## src/rtl/cpu_seq_ctrl.sv

```systemverilog
// cpu_seq_ctrl: multi-cycle fetch/decode/execute/writeback sequencer.
// It owns the program counter and the instruction register, and runs the
// instruction-fetch request/ack handshake.
// It resolves JMP, BRZ and HALT locally, strobes the ALU and the register
// file for one cycle each, and counts retired instructions for debug.
//
// Fetch handshake: mem_req is high for every cycle spent in FETCH.
// mem_addr (= pc) is held stable for as long as mem_req is high.
// A transfer completes in the cycle where mem_req and mem_ack are both high.
// mem_rdata is captured on that same edge, and mem_req is low on the cycle
// after it.
module cpu_seq_ctrl #(
    parameter int                ADDR_W   = 16,
    parameter logic [ADDR_W-1:0] RESET_PC = '0
) (
    input  logic              clk,
    input  logic              rst,
    input  logic              start,
    output logic              mem_req,
    output logic [ADDR_W-1:0] mem_addr,
    input  logic              mem_ack,
    input  logic [15:0]       mem_rdata,
    input  logic              zero_flag,
    output logic [15:0]       ir,
    output logic [ADDR_W-1:0] pc,
    output logic              alu_en,
    output logic              wb_en,
    output logic              halted,
    output logic [2:0]        state,
    output logic [15:0]       retired
);

    typedef enum logic [2:0] {
        S_IDLE   = 3'd0,
        S_FETCH  = 3'd1,
        S_DECODE = 3'd2,
        S_EXEC   = 3'd3,
        S_WB     = 3'd4,
        S_HALT   = 3'd5
    } state_t;

    localparam logic [3:0] OP_NOP  = 4'h0;
    localparam logic [3:0] OP_JMP  = 4'hC;
    localparam logic [3:0] OP_BRZ  = 4'hD;
    localparam logic [3:0] OP_HALT = 4'hF;

    state_t              r_state;
    state_t              w_next_state;
    logic [ADDR_W-1:0]   r_pc;
    logic [15:0]         r_ir;
    logic [15:0]         r_retired;

    logic [3:0]          w_opcode;
    logic                w_is_nop;
    logic                w_is_jmp;
    logic                w_is_brz;
    logic                w_is_halt;
    logic                w_is_alu;
    logic [ADDR_W-1:0]   w_target;
    logic                w_redirect;
    logic                w_fetch_done;
    logic                w_retire;

    // Instruction decode from the latched IR; only meaningful in DECODE.
    assign w_opcode  = r_ir[15:12];
    assign w_is_nop  = (w_opcode == OP_NOP);
    assign w_is_jmp  = (w_opcode == OP_JMP);
    assign w_is_brz  = (w_opcode == OP_BRZ);
    assign w_is_halt = (w_opcode == OP_HALT);
    assign w_is_alu  = !(w_is_nop || w_is_jmp || w_is_brz || w_is_halt);

    // Jump/branch target is the 12-bit immediate, zero-extended.
    assign w_target   = ADDR_W'(r_ir[11:0]);
    assign w_redirect = (r_state == S_DECODE) &&
                        (w_is_jmp || (w_is_brz && zero_flag));

    assign w_fetch_done = (r_state == S_FETCH) && mem_ack;

    // Control-flow ops and HALT retire in DECODE; ALU ops retire in WB.
    assign w_retire = ((r_state == S_DECODE) && !w_is_alu) ||
                      (r_state == S_WB);

    // State register; reset wins over every other input.
    always_ff @(posedge clk) begin
        if (rst) begin
            r_state <= S_IDLE;
        end else begin
            r_state <= w_next_state;
        end
    end

    // Next-state logic.
    always_comb begin
        w_next_state = r_state;
        case (r_state)
            S_IDLE: begin
                if (start) w_next_state = S_FETCH;
            end
            S_FETCH: begin
                if (mem_ack) w_next_state = S_DECODE;
            end
            S_DECODE: begin
                if (w_is_halt)     w_next_state = S_HALT;
                else if (w_is_alu) w_next_state = S_EXEC;
                else               w_next_state = S_FETCH;
            end
            S_EXEC: begin
                w_next_state = S_WB;
            end
            S_WB: begin
                w_next_state = S_FETCH;
            end
            S_HALT: begin
                if (start) w_next_state = S_FETCH;
            end
            default: begin
                w_next_state = S_IDLE;
            end
        endcase
    end

    // Outputs are decoded from the state register only, so mem_ack never
    // reaches mem_req combinationally.
    always_comb begin
        mem_req = 1'b0;
        alu_en  = 1'b0;
        wb_en   = 1'b0;
        halted  = 1'b0;
        case (r_state)
            S_FETCH: mem_req = 1'b1;
            S_EXEC:  alu_en  = 1'b1;
            S_WB:    wb_en   = 1'b1;
            S_HALT:  halted  = 1'b1;
            default: ;
        endcase
    end

    // PC and IR: capture the word and advance on a completed fetch; redirect on a taken jump/branch.
    always_ff @(posedge clk) begin
        if (rst) begin
            r_pc <= RESET_PC;
            r_ir <= 16'h0000;
        end else if (w_fetch_done) begin
            r_ir <= mem_rdata;
            r_pc <= r_pc + ADDR_W'(1);
        end else if (w_redirect) begin
            r_pc <= w_target;
        end
    end

    // Retired-instruction counter; wraps naturally.
    always_ff @(posedge clk) begin
        if (rst) begin
            r_retired <= 16'h0000;
        end else if (w_retire) begin
            r_retired <= r_retired + 16'd1;
        end
    end

    assign mem_addr = r_pc;
    assign pc       = r_pc;
    assign ir       = r_ir;
    assign retired  = r_retired;
    assign state    = r_state;

endmodule

```

## config.mk

```make
export PLATFORM = asap7
export DESIGN_NAME = cpu_seq_ctrl
export DESIGN_NICKNAME = d
export VERILOG_FILES = /design/src/rtl/cpu_seq_ctrl.sv
export SDC_FILE = /design/constraint.sdc
export NUM_CORES = 1
export LEC_CHECK = 0
export BUFFER_PORTS_ARGS = -buffer_cell BUFx4_ASAP7_75t_R
export CAP_MARGIN = 30
export CORE_MARGIN = 1
export CORE_UTILIZATION = 55
export CORNER = BC
export CTS_CLUSTER_SIZE = 30
export DETAILED_ROUTE_END_ITERATION = 16
export PLACE_DENSITY = 0.94
export SLEW_MARGIN = 10
export SYNTH_ARGS = -nofsm -noshare
export SYNTH_HDL_FRONTEND = slang
export SYNTH_SLANG_ARGS = --single-unit
```

## constraint.sdc

```tcl
# times in ps, capacitances in fF
create_clock -name clk -period 320 [get_ports clk]
set_input_delay 32 -clock clk [delete_from_list [all_inputs] [get_ports clk]]
set_output_delay 32 -clock clk [all_outputs]
set_load 0.5 [all_outputs]
```

* Word-level counts from Yosys, hierarchy flattened
Cells that the tools add are included.
** Cells by class
- Multiplexer cells :: 11
- Equal/unequal tests :: 10
- Reductions and logical operators :: 14
- $add $sub $neg :: 2
** Operators with widths (number)
- $add 16x1->16 const B :: 2
- $mux 16 :: 2
- $pmux 3 s5 :: 1
- $eq 4x4->1 const B :: 3
- $mux 3 :: 3
- $eq 3x2->1 const B :: 2
- $eq 3x3->1 const B :: 2
- $logic_or 1x1->1 :: 5
- $logic_and 1x1->1 :: 4
- $logic_not 4->1 :: 1
- $mux 1 :: 4
- $eq 3x1->1 const B :: 1
- $logic_not 3->1 :: 1
- $mux 2 :: 1
- $ne 2x1->1 const B :: 1
- $ne 2x2->1 const B :: 1
- $reduce_and 2->1 :: 1
- $reduce_bool 2->1 :: 1
- $reduce_or 2->1 :: 1
** Word-level totals
- Input bits :: 21
- Output and inout port bits :: 71
- Bits in registers :: 51
- Word-level logic and storage cells :: 41

* Longest topological paths before layout
- Depth after elaboration :: 7
- Mapped depth :: 8
- Depth with buffers taken out :: 6

* Worst setup path before layout
OpenSTA, ideal clock, no wires.
- Kind :: reg2reg
- From :: register r_pc[1], in the netlist mem_addr[1]
- To :: register r_pc[15], in the netlist mem_addr[15]
- Data arrival time :: 192.6 ps
- Path slack :: 112.4 ps
- Required time :: 304.9 ps
- Stages on the path, launching flop included :: 8
- Path buffers :: 1
- Setup time :: 15.1 ps
- Clock period less this slack :: 207.6 ps
- Path through :: DFFHQNx1 -> OR3x2 -> OR3x2 -> OR3x1 -> BUFx6f -> NOR2x1 -> AND3x1 -> OA21x2
** Between the ends
- Cells in the longest elaborated chain, start to end :: 2
** Ends and longest elaborated chain
- start, declared :: line 49 : logic [ADDR_W-1:0] r_pc;
- start signal, assigned :: line 145 : r_pc <= r_pc + ADDR_W'(1);
- start signal, assigned :: line 147 : r_pc <= w_target;
- $add 16x1->16 :: line 145
- $mux 16 :: line 143 : end else if (w_fetch_done) begin
Every way passes these cells.
A chain may end at the register's enable or synchronous reset.

* Final worst setup path
- From :: register r_state[2], in the netlist state[2]
- To :: register r_pc[15], in the netlist mem_addr[15]
** Between the ends
- Cells in the longest elaborated chain, start to end :: 3
- Elaborated cells on any way between the ends :: 6
- Those cells by class :: eq/ne (2); mux (1); reduce/logical (3)
** Ends and longest elaborated chain
- start, declared :: line 47 : state_t r_state;
- start signal, assigned :: line 88 : r_state <= w_next_state;
- $eq 3x1->1 or $eq 3x2->1 (tied branches) :: line 77, 74
- $logic_and 1x1->1, on equally long branches :: line 77, 74
- $mux 16 or $reduce_bool 2->1 (tied branches)
Several ways; a longest one is shown, not always the timed one.

==> reports/metrics.csv <==
stage,metric,value,unit
status,outcome,"complete, no violations",
synthesis,synth_area,40.0,um2
timing,holdWs,6.10,ps
worst_setup_path,crit_chain,"INVx2, OR4x1, OR3x1, NOR2x1, AND3x1, OA21x2",
final_layout,fin_util,69.9,%
timing,final-max-slew-violation-count,0,
placed_design,portBuffers,91,
synthesis,synthDistinctLibCells,30,
clocking,cts_buffer_depth,2,
final_layout,mostFrequentLayoutCells,"91 x BUFx4, 55 x INVx1, 51 x DFFHQNx1",
worst_setup_path,critPathTopFamily,simple AND/OR/NAND/NOR gates,
clocking,cts_sinks,51,
clocking,cts-root-buf,BUFx2,
global_route,grt_max_degree,25,
global_route,grt_pass1_vias,2929,
clocking,cts_setup_buffers,0,
clocking,post_cts_resized,0,
drt,routed_wl,803,um
clocking,hold_buffers,0,
final_layout,finalNetCount,423,
drt,avgRoutedWirePerCell,1.73,um
floorplanning,start_util,56.4,%
worst_setup_path,path_class,reg -> reg,
timing,finalSetupTns,0,ps
drt,drcViolationCount,0,
drt,vias_per_cell,6.66,
timing,finalCritPeriodShare,78.1,%
worst_hold_path,min_path_type,in -> reg,
pwr,vdd_drop_max,4.03,mV
drt,firstDrtPassIters,4,
timing,period_needed,250,ps
drt,ant_nets,0,
worst_setup_path,cp_max_fo,16,
timing,setup_viol,0,
timing,fmax,4000,MHz
timing,worstMarginPinSlew,107,ps
clocking,clkLatencyLatePin,43,ps
pwr,p_leak,34.5,nW
floorplanning,num_rows,31,
worst_setup_path,start_kind,register,
floorplanning,die_h,10.5,um
synthesis,syn_inst,334,
synthesis,synth_seq_cells,51,
floorplanning,core_area,71.0,um2
worst_setup_path,path_buf_inv,1,
global_route,grt_usage,8.92,%
worst_setup_path,crit_required,355,ps
job,cap_violations,0,
timing,rsz0062_at_grt,no,
placed_design,detailed_place_hpwl,639,um
synthesis,yosysWarnings,1,
pwr,power_density,12000,nW/um2
timing,hold_viol,0,
final_layout,area_delta_synth_final,24.0,%
pwr,power,594,uW
clocking,tritoncts,built,
final_layout,final_common_cell,BUFx4,
clocking,cts_inserted_buffers,5,
worst_setup_path,rr_startpoint,state[2],
floorplanning,die_w,10.5,um
worst_setup_path,cp-end-kind,register,
worst_setup_path,startpoint,state[2],
worst_hold_path,hold_start,rst,
timing,relSlewSlack,66.4,%
final_layout,post_route_cells_drive_above_1_share,48.1,%
clocking,clk_pin_slew,34,ps
worst_setup_path,crit_path_max_incr_delay,61,ps
global_route,grt_pass1_wl,1.29,mm
synthesis,syn-num-nets,355,
worst_setup_path,worstPathArrival,285,ps
drt,vias,3098,
synthesis,syn_area_per_cell,0.120,um2
final_layout,n_antenna_cell,0,
worst_setup_path,cp_slowest_cell,DFFHQNx1,
global_route,overflow,0,
placed_design,place_congestion,0.540,
timing,skew,5.64,ps
drt,drtIter0Drc,118,
clocking,cts_max_level,2,
floorplanning,dieArea,111,um2
floorplanning,pin_count,92,
synthesis,yosysSeqAreaShare,37.2,%
==> layout make-up <==
class                      instances  area [um2]
multi-input combinational        193        20.0
tap                               62        1.81
sequential                        51        14.9
inverter                          58        2.58
clock buffer                       7       0.714
clock inverter                     1      0.0729
fill                             353        21.4
timing repair buffer              93        9.52
==> flip-flops by register name, summed over array words and instances, names as in the netlist <==
signal and cells:
state 3, retired 16, mem_addr 16, ir 16
==> metal layers <==
metal / up-vias / track usage, % / routed length (um)
M1: 1226 / - / -
M2: 1603 / 17.6 / 266
M3: 218 / 18.4 / 401
M4: 51 / 4.08 / 95
M5: 0 / 3.40 / 39
M6: 0 / 0 / 0
M7: - / 0 / 0
==> final timing paths <==
check                               endpoint  slack, ps  cells past startpoint
worst max-delay path            mem_addr[15]         70                      6
worst min-delay path            mem_addr[14]          6                      2
worst max register to register  mem_addr[15]         70                      6
worst min register to register    retired[6]         47                      1
==> per-stage QoR <==
stage	worst slack, ps	instances	cell area [um2]
after CTS	73.0	465	49.6
after detailed placement	73.0	457	48.8
after global placement	78.1	457	48.8
after global routing	63.5	465	49.6
final	70.2	465	49.6
after floorplan	112	334	40.0
==> logic make-up after synthesis <==
family	count (synthesis)	share of synthesized area [%]
simple gates	108	24.7
buf+inv	90	12.8
compound gates	73	20.6
flops	51	37.2
xor+xnor	11	4.45
fa+ha+maj	1	0.328
==> report_power, final <==
| group | switching, mW | total, mW | internal [mW] |
|---|---|---|---|
| Sequential | 0.0214 | 0.294 | 0.272 |
| Clock | 0.0780 | 0.130 | 0.0521 |
| Combinational | 0.0742 | 0.170 | 0.0958 |
| Total | 0.174 | 0.594 | 0.420 |
==> worst register-to-register path, stage delays in order (launching register included) <==
cell and delay (ps):
DFFHQNx1 61, INVx2 18, OR4x1 55, OR3x1 52, NOR2x1 22, AND3x1 20
OA21x2 15
==> cell usage after synthesis <==
master | count | area [um2]
AND2x2 | 17 | 1.49
AND2x4 | 1 | 0.146
AND3x1 | 15 | 1.31
AND4x1 | 4 | 0.408
AND5x1 | 3 | 0.350
AO21x1 | 12 | 1.05
AO32x1 | 3 | 0.350
AOI211x1 | 3 | 0.525
AOI21x1 | 11 | 1.28
BUFx2 | 25 | 1.82
BUFx3 | 5 | 0.437
BUFx4f | 1 | 0.117
BUFx6f | 1 | 0.146
DFFHQNx1 | 51 | 14.9
INVx1 | 55 | 2.41
INVx2 | 3 | 0.175
MAJx2 | 1 | 0.131
NAND2x1 | 7 | 0.612
NOR2x1 | 8 | 0.700
OA211x2 | 22 | 2.57
OA21x2 | 11 | 1.12
OA22x2 | 1 | 0.146
OAI21x1 | 9 | 1.05
OAI22x1 | 1 | 0.146
OR2x2 | 21 | 1.84
OR3x1 | 16 | 1.40
OR3x2 | 6 | 0.612
OR4x1 | 10 | 1.02
XNOR2x1 | 1 | 0.175
XNOR2x2 | 10 | 1.60
Note: power is estimated with default switching activity, not from simulation.
